File: config.mk
export PLATFORM = ihp-sg13g2
export DESIGN_NAME = ammo_manager
export DESIGN_NICKNAME = d
export VERILOG_FILES = /design/src/rtl/ahs_pkg.sv /design/src/rtl/ammo_counter.sv /design/src/rtl/ammo_manager.sv
export SDC_FILE = /design/constraint.sdc
export NUM_CORES = 1
export LEC_CHECK = 0
export BUFFER_PORTS_ARGS = -buffer_cell sg13g2_buf_2
export CAP_MARGIN = 20
export CORE_MARGIN = 30
export CORE_UTILIZATION = 55
export DETAILED_ROUTE_END_ITERATION = 6
export GPL_TIMING_DRIVEN = 0
export PLACE_DENSITY = 0.79
export SYNTH_ARGS = -nofsm -noshare
export SYNTH_HDL_FRONTEND = slang
export SYNTH_SLANG_ARGS = --single-unit
File: constraint.sdc
create_clock -name clock -period 1.8 [get_ports clock]
set_clock_uncertainty 0.2 [all_clocks]
set_input_delay 0.36 -clock clock [delete_from_list [all_inputs] [get_ports clock]]
set_output_delay 0.36 -clock clock [all_outputs]
set_load 0.01 [all_outputs]
File: src/rtl/ahs_pkg.sv
// ahs_pkg: shared widths, defaults and FSM state type for the ammunition manager.
package ahs_pkg;
  localparam int AMMO_W = 5;
  localparam int DEF_MAX_AMMO = 29;
  localparam int AUTO_FIRE_HOLD = 4;
  typedef enum logic [1:0] {IDLE, ARM, LAUNCH, COOLDOWN} state_t;
endpackage

File: src/rtl/ammo_counter.sv
// ammo_counter: saturating magazine register; reload adds a step clamped to MAX_AMMO, fire removes one round.
module ammo_counter
  import ahs_pkg::*;
#(
  parameter int MAX_AMMO = DEF_MAX_AMMO,
  parameter int INIT_AMMO = 20,
  parameter int RELOAD_STEP = 5
) (
  input  logic              clock,
  input  logic              reset_n,
  input  logic              dec,
  input  logic              inc_step,
  output logic [AMMO_W-1:0] count,
  output logic              is_empty
);
  localparam int SW = AMMO_W + 1;
  logic [SW-1:0] sum;
  assign sum = {1'b0, count} + SW'(RELOAD_STEP);
  assign is_empty = count == '0;
  always_ff @(posedge clock or negedge reset_n)
    if (!reset_n) count <= AMMO_W'(INIT_AMMO);
    else count <= inc_step ? (sum > SW'(MAX_AMMO) ? AMMO_W'(MAX_AMMO) : sum[AMMO_W-1:0])
                : (dec && !is_empty) ? count - AMMO_W'(1) : count;
endmodule

File: src/rtl/ammo_manager.sv
// ammo_manager: three-launcher magazine owner with arm/launch/cooldown fire sequencing.
// Optional AHS_AUTO_FIRE_EN: self-fire after a valid radar sector is held stable in IDLE.
module ammo_manager
  import ahs_pkg::*;
#(
  parameter int MAX_AMMO = DEF_MAX_AMMO,
  parameter int INIT_AMMO = 20,
  parameter int RELOAD_STEP = 5,
  parameter int COOLDOWN_CYCLES = 8
) (
  input  logic              clock,
  input  logic              reset_n,
  input  logic              radar_1,
  input  logic              radar_2,
  input  logic              radar_3,
  input  logic              fire_req,
  input  logic              reload_req,
  output logic [AMMO_W-1:0] ammunition_1,
  output logic [AMMO_W-1:0] ammunition_2,
  output logic [AMMO_W-1:0] ammunition_3,
  output logic              launch_1,
  output logic              launch_2,
  output logic              launch_3,
  output logic              busy,
  output logic              empty_fault
);
  localparam int CW = $clog2(COOLDOWN_CYCLES + 1);
  state_t state, state_d;
  logic [2:0] radar, sel, sel_q, empty, dec, launch;
  logic [AMMO_W-1:0] ammo [3];
  logic [CW-1:0] cd;
  logic sel_ok, sel_full, auto_fire, fire, go, reload, fault_d;
  assign radar = {radar_3, radar_2, radar_1};
  assign sel_ok = $onehot(radar);
  assign sel = sel_ok ? radar : 3'b000;
  assign sel_full = |(sel & ~empty);
  assign fire = state == IDLE && sel_ok && (fire_req || auto_fire);
  assign go = fire && sel_full;
  assign fault_d = state == IDLE && fire_req && sel_ok && !sel_full;
  assign reload = state == IDLE && reload_req && !fire;
  assign dec = state == LAUNCH ? sel_q : 3'b000;
  assign {launch_3, launch_2, launch_1} = launch;
  assign ammunition_1 = ammo[0];
  assign ammunition_2 = ammo[1];
  assign ammunition_3 = ammo[2];
  for (genvar i = 0; i < 3; i++) begin : g_mag
    ammo_counter #(.MAX_AMMO(MAX_AMMO), .INIT_AMMO(INIT_AMMO), .RELOAD_STEP(RELOAD_STEP)) u_ctr (
      .clock(clock), .reset_n(reset_n), .dec(dec[i]), .inc_step(reload),
      .count(ammo[i]), .is_empty(empty[i])
    );
  end
`ifdef AHS_AUTO_FIRE_EN
  localparam int HW = $clog2(AUTO_FIRE_HOLD);
  logic [2:0] prev_sel;
  logic [HW-1:0] hold;
  logic same;
  assign same = sel_ok && sel == prev_sel;
  // hold counts consecutive IDLE cycles the current sector has been seen
  assign auto_fire = state == IDLE && same && hold == HW'(AUTO_FIRE_HOLD - 1) && sel_full;
  always_ff @(posedge clock or negedge reset_n)
    if (!reset_n) begin
      prev_sel <= 3'b000;
      hold <= '0;
    end else if (state_d != IDLE) begin
      prev_sel <= 3'b000;
      hold <= '0;
    end else begin
      prev_sel <= sel;
      hold <= !sel_ok ? '0 : !same ? HW'(1) : hold == HW'(AUTO_FIRE_HOLD - 1) ? hold : hold + HW'(1);
    end
`else
  assign auto_fire = 1'b0;
`endif
  // ARM aborts when the radar no longer shows exactly the latched sector
  always_comb
    state_d = state == IDLE ? (go ? ARM : IDLE)
            : state == ARM ? (sel == sel_q ? LAUNCH : IDLE)
            : state == LAUNCH ? COOLDOWN
            : (cd == '0 ? IDLE : COOLDOWN);
  always_ff @(posedge clock or negedge reset_n)
    if (!reset_n) begin
      state <= IDLE;
      sel_q <= 3'b000;
      cd <= '0;
      launch <= 3'b000;
      busy <= 1'b0;
      empty_fault <= 1'b0;
    end else begin
      state <= state_d;
      sel_q <= go ? sel : sel_q;
      cd <= state == LAUNCH ? CW'(COOLDOWN_CYCLES - 1) : (state == COOLDOWN && cd != '0) ? cd - CW'(1) : cd;
      launch <= (state == ARM && state_d == LAUNCH) ? sel_q : 3'b000;
      busy <= state_d != IDLE;
      empty_fault <= fault_d;
    end
endmodule

File: ihp-sg13g2_excerpts/config.mk
# From ihp-sg13g2/config.mk (excerpt)
# The design's config.mk overrides what is set with ?=.
export DONT_USE_CELLS += \
sg13g2_lgcp_1 \
sg13g2_sighold \
sg13g2_slgcp_1 \
sg13g2_dfrbp_2
export IO_PLACER_V ?= Metal2
export IO_PLACER_H ?= Metal3
export MIN_ROUTING_LAYER    ?= Metal2
export MAX_ROUTING_LAYER    ?= Metal5
File: ihp-sg13g2_excerpts/tech.lef
# From ihp-sg13g2/lef/sg13g2_tech.lef (excerpt)
LAYER Metal1
  TYPE ROUTING ;
  DIRECTION HORIZONTAL ;
  PITCH 0.42 ;
  WIDTH 0.16 ;
END Metal1
LAYER Metal2
  TYPE ROUTING ;
  DIRECTION VERTICAL ;
  PITCH 0.48 ;
  WIDTH 0.20 ;
END Metal2
LAYER Metal3
  TYPE ROUTING ;
  DIRECTION HORIZONTAL ;
  PITCH 0.42 ;
  WIDTH 0.20 ;
END Metal3
LAYER Metal4
  TYPE ROUTING ;
  DIRECTION VERTICAL ;
  PITCH 0.48 ;
  WIDTH 0.20 ;
END Metal4
LAYER Metal5
  TYPE ROUTING ;
  DIRECTION HORIZONTAL ;
  PITCH 0.42 ;
  WIDTH 0.20 ;
END Metal5
# From ihp-sg13g2/lef/sg13g2_stdcell.lef (excerpt)
SITE CoreSite
  CLASS CORE ;
  SIZE 0.48 BY 3.78 ;
END CoreSite
File: ihp-sg13g2_excerpts/setRC.tcl
# From ihp-sg13g2/setRC.tcl (excerpt)
# kohm/um and pF/um, for estimates until the routed wires are extracted.
set_layer_rc -layer Metal2 -resistance 2.53519E-03 -capacitance 1.69121E-04
set_layer_rc -layer Metal3 -resistance 1.54329E-03 -capacitance 1.82832E-04
set_layer_rc -layer Metal4 -resistance 6.31424E-04 -capacitance 1.66454E-04
set_layer_rc -layer Metal5 -resistance 6.84051E-04 -capacitance 8.57431E-05
set_wire_rc -signal -resistance 2.07259E-03 -capacitance 1.73072E-04
set_wire_rc -clock -resistance 2.48603E-03 -capacitance 1.44812E-04
File: ihp-sg13g2_excerpts/cells.lib
/* Excerpt of the cell library that the flow read, with its values unchanged. Cells: for some kinds
   of gate, the type with the most instances after synthesis of the first run. It also covers part
   of the worst setup path after layout of the first run. Some of that path's arcs have their delay
   table, with only the index points near the path's slews and loads. Of an arc's conditions, only
   those that set its delay on the path are kept. Other cells, attributes and tables are omitted. */
/* ihp-sg13g2/lib/sg13g2_stdcell_typ_1p20V_25C.lib */
library (sg13g2_stdcell_typ_1p20V_25C) {
  delay_model : table_lookup;
  capacitive_load_unit (1,pf);
  leakage_power_unit : "1pW";
  time_unit : "1ns";
  voltage_unit : "1V";
  input_threshold_pct_fall : 50;
  input_threshold_pct_rise : 50;
  nom_temperature : 25;
  nom_voltage : 1.2;
  output_threshold_pct_fall : 50;
  output_threshold_pct_rise : 50;
  slew_lower_threshold_pct_fall : 20;
  slew_lower_threshold_pct_rise : 20;
  slew_upper_threshold_pct_fall : 80;
  slew_upper_threshold_pct_rise : 80;
  operating_conditions (sg13g2_stdcell_typ_1p20V_25C) {
    process : 1;
    temperature : 25;
    voltage : 1.2;
  }
  lu_table_template (TIMING_DELAY_7x7ds1) {
    variable_1 : input_net_transition;
    variable_2 : total_output_net_capacitance;
  }
  cell (sg13g2_a21oi_1) {
    area : 9.072;
    cell_leakage_power : 114.477;
    pin (Y) {
      direction : "output";
      function : "!((A1*A2)+B1)";
    }
    pin (A1) {
      direction : "input";
      capacitance : 0.00301392;
    }
    pin (A2) {
      direction : "input";
      capacitance : 0.00304949;
    }
    pin (B1) {
      direction : "input";
      capacitance : 0.00287829;
    }
  }
  cell (sg13g2_a22oi_1) {
    area : 10.8486;
    pin (Y) {
      direction : "output";
      function : "!((A1*A2)+(B1*B2))";
      timing () {
        related_pin : "A2";
        timing_sense : negative_unate;
        timing_type : combinational;
        when : "(A1 * B1)";
        cell_fall (TIMING_DELAY_7x7ds1) {
          index_1 ("0.0966, 0.174");
          index_2 ("0.001, 0.0234, 0.039");
          values ( \
            "0.0785711, 0.180684, 0.24529", \
            "0.0991092, 0.213344, 0.280313" \
          );
        }
      }
    }
    pin (A1) {
      direction : "input";
      capacitance : 0.00310361;
    }
    pin (A2) {
      direction : "input";
      capacitance : 0.00309569;
    }
    pin (B1) {
      direction : "input";
      capacitance : 0.00303787;
    }
    pin (B2) {
      direction : "input";
      capacitance : 0.00301539;
    }
  }
  cell (sg13g2_buf_2) {
    area : 9.072;
    pin (X) {
      direction : "output";
      function : "A";
      timing () {
        related_pin : "A";
        timing_sense : positive_unate;
        timing_type : combinational;
        cell_rise (TIMING_DELAY_7x7ds1) {
          index_1 ("0.0186, 0.0966");
          index_2 ("0.001, 0.0468");
          values ( \
            "0.0560683, 0.126202", \
            "0.0935084, 0.164723" \
          );
        }
      }
    }
    pin (A) {
      direction : "input";
      capacitance : 0.00261926;
    }
  }
  cell (sg13g2_dfrbpq_1) {
    area : 48.9888;
    cell_leakage_power : 510.516;
    pin (Q) {
      direction : "output";
      function : "IQ";
    }
    pin (CLK) {
      direction : "input";
      capacitance : 0.00276968;
    }
    pin (D) {
      direction : "input";
      capacitance : 0.00141962;
    }
    pin (RESET_B) {
      direction : "input";
      capacitance : 0.00508666;
    }
    ff (IQ,IQN) {
      clear : "RESET_B'";
      clocked_on : "CLK";
      next_state : "D";
    }
  }
  cell (sg13g2_inv_1) {
    area : 5.4432;
    cell_leakage_power : 63.0032;
    pin (Y) {
      direction : "output";
      function : "!(A)";
    }
    pin (A) {
      direction : "input";
      capacitance : 0.00286745;
    }
  }
  cell (sg13g2_mux2_2) {
    area : 19.9584;
    pin (X) {
      direction : "output";
      function : "(!S*A0)+(S*A1)";
      timing () {
        related_pin : "S";
        timing_sense : negative_unate;
        timing_type : combinational;
        when : "(A0 * !A1)";
        cell_fall (TIMING_DELAY_7x7ds1) {
          index_1 ("0.0186, 0.0966");
          index_2 ("0.001, 0.0468");
          values ( \
            "0.15996, 0.238554", \
            "0.193317, 0.272163" \
          );
        }
      }
    }
    pin (A0) {
      direction : "input";
      capacitance : 0.00277208;
    }
    pin (A1) {
      direction : "input";
      capacitance : 0.00287527;
    }
    pin (S) {
      direction : "input";
      capacitance : 0.00504218;
    }
  }
  cell (sg13g2_nand2_1) {
    area : 7.2576;
    cell_leakage_power : 81.2456;
    pin (Y) {
      direction : "output";
      function : "!(A*B)";
    }
    pin (A) {
      direction : "input";
      capacitance : 0.00288593;
    }
    pin (B) {
      direction : "input";
      capacitance : 0.00297812;
    }
  }
  cell (sg13g2_nor2_1) {
    area : 7.2576;
    cell_leakage_power : 82.9235;
    pin (Y) {
      direction : "output";
      function : "!(A+B)";
      timing () {
        related_pin : "A";
        timing_sense : negative_unate;
        timing_type : combinational;
        cell_fall (TIMING_DELAY_7x7ds1) {
          index_1 ("0.0966, 0.174");
          index_2 ("0.001, 0.0234");
          values ( \
            "0.0514367, 0.123247", \
            "0.0665129, 0.158645" \
          );
        }
      }
    }
    pin (A) {
      direction : "input";
      capacitance : 0.00304068;
    }
    pin (B) {
      direction : "input";
      capacitance : 0.00291906;
    }
  }
  cell (sg13g2_nor2_2) {
    area : 10.8864;
    pin (Y) {
      direction : "output";
      function : "!(A+B)";
      timing () {
        related_pin : "A";
        timing_sense : negative_unate;
        timing_type : combinational;
        cell_rise (TIMING_DELAY_7x7ds1) {
          index_1 ("0.0186, 0.0966");
          index_2 ("0.001, 0.0234");
          values ( \
            "0.0393946, 0.106203", \
            "0.0627281, 0.136898" \
          );
        }
      }
    }
    pin (A) {
      direction : "input";
      capacitance : 0.00580332;
    }
    pin (B) {
      direction : "input";
      capacitance : 0.00560432;
    }
  }
}
# Cells and area after synthesis of the first run, for the excerpt's cell types
[synth_cell_usage]
columns = ["cell", "count", "total_area_um2"]
rows = [
  ["dfrbpq_1", 29, 1420.7],
  ["nor2_1", 21, 152.4],
  ["inv_1", 21, 114.3],
  ["a21oi_1", 20, 181.4],
  ["nand2_1", 17, 123.4],
  ["a22oi_1", 14, 151.9],
  ["buf_2", 3, 27.2],
  ["mux2_2", 1, 20.0],
  ["nor2_2", 1, 10.9],
  ["types not in the excerpt (19)", 77, 823.7],
  ["all cells", 204, 3025.9],
]

# Cell delays on the worst setup path of the routed design of the first run
# Extracted parasitics: loads include the wires, and delays are computed at the effective capacitance, not at the whole load.
[layout_path_start]
kind = "input to register"
port_arrival_ns = 0.3600
[layout_path_arcs]
columns = ["cell", "pins", "edge_in_out", "input_wire_delay_ns", "in_slew_ns", "fanout", "output_load_pF", "arc_delay_ns"]
rows = [
  ["buf_2", "A->X", "fall->fall", 0.0001, 0.0002, 5, 0.0219, 0.0802],
  ["nor2_2", "A->Y", "fall->rise", 0.0004, 0.0448, 3, 0.0146, 0.0893],
  ["mux2_2", "S->X", "rise->fall", 0.0000, 0.0785, 4, 0.0200, 0.2181],
  ["a21oi_2", "A2->Y", "fall->rise", 0.0002, 0.0609, 3, 0.0103, 0.0940],
  ["buf_2", "A->X", "rise->rise", 0.0001, 0.0783, 3, 0.0136, 0.1042],
  ["buf_1", "A->X", "rise->rise", 0.0001, 0.0402, 8, 0.0374, 0.1636],
  ["nor2_1", "A->Y", "rise->fall", 0.0001, 0.1575, 3, 0.0156, 0.1205],
  ["nor3_1", "B->Y", "fall->rise", 0.0002, 0.0852, 1, 0.0050, 0.1293],
  ["a22oi_1", "A2->Y", "rise->fall", 0.0000, 0.1043, 1, 0.0036, 0.0927],
]
[layout_capture]
arrival_ns = 1.4533
t_required_ns = 1.6913
path_slack_ns = 0.2380

==> results of run 1 <==
==> layout by cell type, fill, tap and decap left out <==
cell | netlist | routed
and3_1 | 5 | 5
dfrbpq_1 | 29 | 29
nor3_1 | 6 | 6
or3_2 | 1 | 1
or2_1 | 5 | 5
inv_1 | 21 | 24
xnor2_1 | 1 | 1
nand3_1 | 6 | 6
and2_1 | 5 | 5
nand2b_1 | 2 | 2
nor2b_2 | 1 | 1
buf_2 | 3 | 29
o21ai_1 | 13 | 13
mux2_1 | 4 | 4
buf_4 | 0 | 9
mux2_2 | 1 | 1
nor2b_1 | 10 | 10
a21o_1 | 9 | 9
a21oi_1 | 20 | 20
a221oi_1 | 1 | 1
nor4_1 | 1 | 1
nand4_1 | 2 | 2
buf_1 | 2 | 8
a22oi_1 | 14 | 14
nor2_1 | 21 | 21
nor2_2 | 1 | 1
and4_1 | 1 | 1
nand2_1 | 17 | 17
a21oi_2 | 2 | 2
==> final cells by class <==
cell class / count / area, µm² / share of cell area, %
clock buffer: 9 / 131 / 3.78
timing repair buffer: 32 / 279 / 8.09
buffer: 5 / 41.7 / 1.21
sequential: 29 / 1420 / 41.1
inverter: 21 / 114 / 3.31
clock inverter: 3 / 16.3 / 0.473
multi-input combinational: 149 / 1450 / 42.0
==> per-stage QoR <==
step,worst slack [ps],std cells,area (µm²),total power [mW],util (%)
after floorplan,361,204,3030,1.57,-
after global placement,164,230,3260,1.77,61.4
after detailed placement,17.7,236,3310,1.78,62.3
after CTS,256,248,3450,2.13,65.0
after global routing,155,248,3450,2.24,65.0
final,238,248,3450,2.12,65.0
==> how the worst min path moves through the flow <==
stage               start  endpoint  slack [ps]  cells after the start
floorplan           cd[3]     cd[3]          60                      2
detailed placement  cd[3]     cd[3]          80                      2
global route        cd[3]     cd[3]         110                      2
CTS                 cd[3]     cd[3]         100                      2
finish              cd[3]     cd[3]          90                      2
global placement    cd[3]     cd[3]          80                      2
==> power by group <==
group / total (mW) / internal, mW / switching (mW)
sequential: 1.25 / 1.11 / 0.142
clock: 0.341 / 0.187 / 0.154
combinational: 0.526 / 0.234 / 0.292
==> per-layer routing <==
| metal | share of wire (%) | vias to the layer above |
|---|---|---|
| Metal1 | - | 814 |
| Metal2 | 53 | 701 |
| Metal3 | 44 | 42 |
| Metal4 | 2.7 | 0 |
| Metal5 | 0 | - |
==> worst min-delay path, stage by stage, from the launching register on <==
cell	delay (ps)
dfrbpq_1	170
inv_1	50
a21oi_1	40
==> synthesized netlist by cell type <==
cell type / count / area [µm²]
a21oi_2: 2 / 29.0
nor4_1: 1 / 10.9
o21ai_1: 13 / 118
mux2_2: 1 / 20.0
nand2_1: 17 / 123
nand4_1: 2 / 21.8
a21o_1: 9 / 114
or3_2: 1 / 14.5
and4_1: 1 / 14.5
nor2_1: 21 / 152
nor2b_1: 10 / 90.7
and2_1: 5 / 45.4
or2_1: 5 / 45.4
a21oi_1: 20 / 181
buf_1: 2 / 14.5
nor2b_2: 1 / 12.7
nor3_1: 6 / 54.4
nor2_2: 1 / 10.9
a221oi_1: 1 / 14.5
nand3_1: 6 / 54.4
xnor2_1: 1 / 14.5
dfrbpq_1: 29 / 1420
buf_2: 3 / 27.2
mux2_1: 4 / 72.6
nand2b_1: 2 / 18.1
and3_1: 5 / 63.5
inv_1: 21 / 114
a22oi_1: 14 / 152
==> kinds of logic (layout without fill, tap and decap cells) <==
logic type	Yosys count	count (layout)	synth area share, %
compound gates	59	59	20.1
mux	5	5	3.06
flops	29	29	47.0
buf+inv	26	70	5.16
simple gates	84	84	24.2
xor+xnor	1	1	0.480
==> flip-flops by register name, indices dropped and copies added (netlist names) <==
name / flops
launch: 3
empty_fault: 1
busy: 1
sel_q: 3
cd: 4
state: 2
g_mag.u_ctr.count: 15
==> out/metrics.cfg, run 1 <==
[logic_synthesis]
ys_ff_latch = 29
synth.yosys.warnings = 1
syn-num-nets = 211
ys_seq_area_share_pct = 47.0
syn_area_um2 = 3030
synthCells = 204
syn_avg_cell_area_um2 = 14.8
ys_types = 28

[worst_setup_path]
crit_buf_inv = 3
worst-path-stages = 9
worstPathMaxFanout = 8
cp-endpoint = g_mag[0].u_ctr.count[3]
worst_r2r_endpoint = g_mag[0].u_ctr.count[3]
arrival_ps = 1450
rr_startpoint = state[1]
crit_top_cell = buf_2
crit_path_start = radar_1
worstSetupPathType = input port to flip-flop
crit_family = buffers and inverters
worstSetupStartpointType = input port
worst_r2r_path_depth = 8
slowest_delay_ps = 220
slowest_stage = mux2_2
regToRegSetupSlack_ps = 280
end_kind = flip-flop
crit_required_ps = 1690
crit_chain = buf_2 > nor2_2 > mux2_2 > a21oi_2 > buf_2 > buf_1 > nor2_1 > nor3_1 > a22oi_1

[grt]
metal2_usage_pct = 11.2
top_usage_layer = Metal2
grt_pass1_vias = 1593
grt_util_all_layers_pct = 4.55
antenna_found_initial = 0
grt_use_metal4_pct = 0
grt_pass1_wl_um = 9270
use_metal3_pct = 7.40
grt_start_max_net_pins = 9
overflow = 0

[status]
status = finished, final reports clean

[sta]
timing.setup.tns_ps = 0
final_max_slew_viol_count = 0
report.final.hold_viol_count = 0
drv_fanout = 0
min_period_over_period_pct = 86.8
whs_ps = 93.0
rsz0062_at_grt = false
max_freq_mhz = 640
setup-violations-final = 0
period_minus_slack_ps = 1560
relSlewSlack_pct = 87.4
tightest_slew_ps = 315

[finish]
area_growth_pct = 14.1
drive_above_1_share_pct = 17.7
fillers = 292
nets = 254
antenna-diode-count = 0

[power_and_ir_drop]
cellPowerDensity_nw_per_um2 = 614
p_leak_nw = 130
ir_worst_vdd_mv = 3.93

[place]
dp_hpwl_um = 4380
portBuffers = 26
place_congestion = 0.487

[drt]
postRouteAntennaNets = 0
first_pass_iters = 4
wl_per_cell_um = 22.9
routed_wl_um = 5680
drt_iter0_drc = 103
wl_metal3_um = 2490
viasPerCell = 6.28
vias = 1557
metal4_length_um = 153
drcViolationCount = 0
wl_metal2_um = 3040

[clock_tree]
cts-buffers-inserted = 9
clk_pin_slew_ps = 40
cts_root_buf = buf_4
cts_tree = done
clk_latency_ps = 220
clock_sink_count = 29
htreeDepth = 3
clock_tree.buffer_depth = 2
postCtsHoldBufs = 0
cts_resized = 0
post-cts-setup-buffers = 0

[die]
ios = 27
taps = 0
die_x_um = 134
rows = 19
coreArea_um2 = 5310
fp.dieH_um = 134
initial_core_util_pct = 57.0
dieArea_um2 = 18000

[job]
max-cap-violations = 0

[hold_path]
hold_class = flip-flop to flip-flop

Power figures use the tool's default switching activity.
==> run 2: changes to the inputs <==
--- a/config.mk
+++ b/config.mk
@@ -11,7 +11,8 @@
 export CORE_UTILIZATION = 55
 export DETAILED_ROUTE_END_ITERATION = 6
 export GPL_TIMING_DRIVEN = 0
-export PLACE_DENSITY = 0.79
+export PLACE_DENSITY = 0.78
 export SYNTH_ARGS = -nofsm -noshare
 export SYNTH_HDL_FRONTEND = slang
+export SYNTH_HIERARCHICAL = 1
 export SYNTH_SLANG_ARGS = --single-unit
==> constraint.sdc (replaced) <==
create_clock -name clock -period 1.44 [get_ports clock]
set_clock_uncertainty 0.2 [all_clocks]
set_input_delay 0.288 -clock clock [delete_from_list [all_inputs] [get_ports clock]]
set_output_delay 0.288 -clock clock [all_outputs]
set_load 0.01 [all_outputs]
==> out/metrics.cfg, run 2 <==
[finish]
drive_above_1_share_pct = 24.4  ; +6.6 points
final_common_cell = buf_2
area_growth_pct = 21.9
fillers = 282  ; -3.4%
finalNonFillerCells = 283  ; +14%
largest-register = g_mag.u_ctr/count
reg_top3 = g_mag.u_ctr/count: 15 flops, cd: 4 flops
largest_register_ffs = 15  ; unchanged
mostFrequentLayoutCells = buf_2 (31), dfrbpq_1 (27), inv_1 (20), nand3_1 (19), buf_1 (18)
utilization_pct = 68.8  ; +3.8 points
antenna-diode-count = 0  ; unchanged
nets = 289  ; +14%
multi_input_area_um2 = 1750  ; +21%
regArea_um2 = 1420  ; +0.25%

[logic_synthesis]
synthCells = 219  ; +7.4%
synth_most_common_cell = dfrbpq_1
syn_area_um2 = 3280  ; +8.3%
synth.yosys.warnings = 6  ; +5
ys_top_cells_by_count = dfrbpq_1 (29), nand3_1 (19)
syn_avg_cell_area_um2 = 15.0  ; +0.91%
synth_ff_type = dfrbpq_1
ys_ff_latch = 29  ; unchanged
ys_types = 30  ; +7.1%
yosysTopAreaCell = dfrbpq_1
synth_area_leaders = dfrbpq_1 (43%), nand3_1 (5.3%), o21ai_1 (4.7%), nand2_1 (3.8%), nor2_1 (3.8%)
syn-num-nets = 226  ; +7.1%
ys_seq_area_share_pct = 43.3  ; -3.6 points
synth_top_area_share_pct = 43.3  ; -3.6 points

[clock_tree]
cts_root_buf = buf_4
clk_pin_slew_ps = 40  ; about the same
clock_sink_count = 29  ; unchanged
cts-buffers-inserted = 9  ; unchanged
cts_tree = done
postCtsHoldBufs = 0  ; unchanged
htreeDepth = 3  ; unchanged
clk_latency_ps = 210  ; about the same
clock_tree.buffer_depth = 2  ; unchanged

[drt]
wl_metal2_um = 3460  ; +14%
vias = 1711  ; +9.9%
drcViolationCount = 0  ; unchanged
viasPerCell = 6.05  ; -3.7%
postRouteAntennaNets = 0  ; unchanged
wl_per_cell_um = 22.1  ; -3.6%
wl_metal3_um = 2640  ; +6.1%
drt_iter0_drc = 112  ; +8.7%
first_pass_iters = 4  ; unchanged
metal4_length_um = 143  ; -6.5%
routed_wl_um = 6240  ; +10%

[place]
placed_cells = 259  ; +9.7%
portBuffers = 26  ; unchanged
dp_hpwl_um = 4510  ; +2.9%
place_congestion = 0.490  ; +0.57%
place_ws_ps = -499  ; -516 ps

[worst_setup_path]
worst_r2r_path_depth = 8  ; unchanged
worst_r2r_endpoint = sel_q[0]
arrival_ps = 1320  ; -130 ps
slowest_delay_ps = 190  ; -30 ps
worstSetupStartpointType = input port
worstSetupPathType = input port to flip-flop
regToRegSetupSlack_ps = 60  ; -220 ps
worstPathMaxFanout = 8  ; unchanged
crit_required_ps = 1330  ; -360 ps
crit_top_cell = buf_8
slowest_stage = or4_1
rr_startpoint = g_mag[2].u_ctr/count[3]
end_kind = flip-flop
crit_chain = buf_8 > buf_8 > buf_8 > o21ai_1 > o21ai_1 > nor2_2 > nor4_2 > buf_2 > buf_8 > buf_8 > or4_1 > nand4_1

[grt]
top_usage_layer = Metal2
use_metal3_pct = 6.88  ; -0.52 points
grt_start_max_net_pins = 9  ; unchanged
grt_pass1_vias = 1653  ; +3.8%
overflow = 0  ; unchanged
grt_pass1_wl_um = 9610  ; +3.7%
grt_util_all_layers_pct = 4.34  ; -0.20 points
metal2_usage_pct = 10.9  ; -0.26 points
antenna_found_initial = 0  ; unchanged
grt_use_metal4_pct = 0  ; unchanged

[hold_path]
hold_end = cd[3]
hold_class = flip-flop to flip-flop
hp-start = cd[3]
hold_depth = 2  ; unchanged

[die]
dieArea_um2 = 18800  ; +4.6%
coreArea_um2 = 5810  ; +9.4%
rows = 20  ; +1
initial_core_util_pct = 56.5  ; -0.54 points
fp.dieH_um = 137  ; +2.3%
die_x_um = 137  ; +2.3%
taps = 0  ; unchanged
ios = 27  ; unchanged

[sta]
final_max_slew_viol_count = 0  ; unchanged
min_period_over_period_pct = 99.3
period_minus_slack_ps = 1430
drv_fanout = 0  ; unchanged
relSlewSlack_pct = 90.1  ; +2.6 points
setup-violations-final = 0  ; unchanged
tightest_slew_ps = 249  ; -66.3 ps
timing.final.ws_setup_ps = 9.61  ; -228 ps
timing.setup.tns_ps = 0  ; unchanged
max_freq_mhz = 699
report.final.hold_viol_count = 0  ; unchanged

[power_and_ir_drop]
ir_worst_vdd_mv = 6.68  ; +70%
cellPowerDensity_nw_per_um2 = 740  ; +21%
p_leak_nw = 139  ; +7.0%

[job]
max-cap-violations = 0  ; unchanged

[status]
status = finished, final reports clean

## run 2: cell types whose count changed after synthesis, sizes merged, moves of 8 or more
cell | before | now
nand3 | 6 | 19
a22oi | 14 | 2
a21oi | 22 | 13
nand2b | 2 | 11
nand3b | 0 | 9
nor2b | 11 | 3
## run 2: cells by family after synthesis
logic type | share of synthesized area (%)
xor+xnor | 2.21
mux | 2.77
buf+inv | 4.59
compound gates | 13.2
simple gates | 33.9
flops | 43.3
## run 2: worst max-delay path by stage
stage	startpoint	end
after floorplan	radar_3	g_mag[0].u_ctr/count[0]
after global placement	radar_3	g_mag[1].u_ctr/count[0]
after detailed placement	radar_2	g_mag[1].u_ctr/count[0]
after CTS	g_mag[0].u_ctr/count[0]	sel_q[0]
after global routing	g_mag[2].u_ctr/count[3]	sel_q[0]
final	radar_2	g_mag[0].u_ctr/count[3]
## run 2: cell type report
type	count	share of cell area, %
clock inverters	3	0.409
multi-input cells	168	43.8
repair buffers	53	13.0
clock buffers	9	3.27
inverters	17	2.32
plain buffers	4	1.59
flip-flops and latches	29	35.6
## run 2: stage by stage
step / power (mW) / cell area [µm²] / hold slack (ps)
2_1_floorplan: 2.15 / 3290 / 63.6
3_5_place_dp: 2.45 / 3630 / 77.5
4_1_cts: 2.91 / 3900 / 89.3
6_report: 2.96 / 4000 / 91.3
3_3_place_gp: 2.42 / 3530 / 79.3
5_1_grt: 3.13 / 4000 / 124
## run 2: where the power goes
| group | internal, mW | switching (mW) |
|---|---|---|
| Sequential | 1.41 | 0.195 |
| Combinational | 0.448 | 0.480 |
| Clock | 0.234 | 0.194 |
| Total | 2.09 | 0.869 |
## run 2: per-layer routing
metal	up-vias	share of wire, %
Metal5	-	0
Metal4	0	2.3
Metal3	30	42
Metal2	761	55
Metal1	920	-
## run 2: repair_timing
action                                 4_1_cts  5_1_grt
setup endpoints to repair                   17       12
gates cloned                                 0        0
endpoints found under the hold margin        0        0
gates resized for setup                     13       17
pin swaps                                    6        8
setup buffers                                8        6
## run 2: worst max-delay path, delay by kind of cell
kind | cells | cell delay (ps)
buffers and inverters | 6 | 460
and+or+nand+nor | 4 | 360
AOI/OAI and AO/OA | 2 | 200
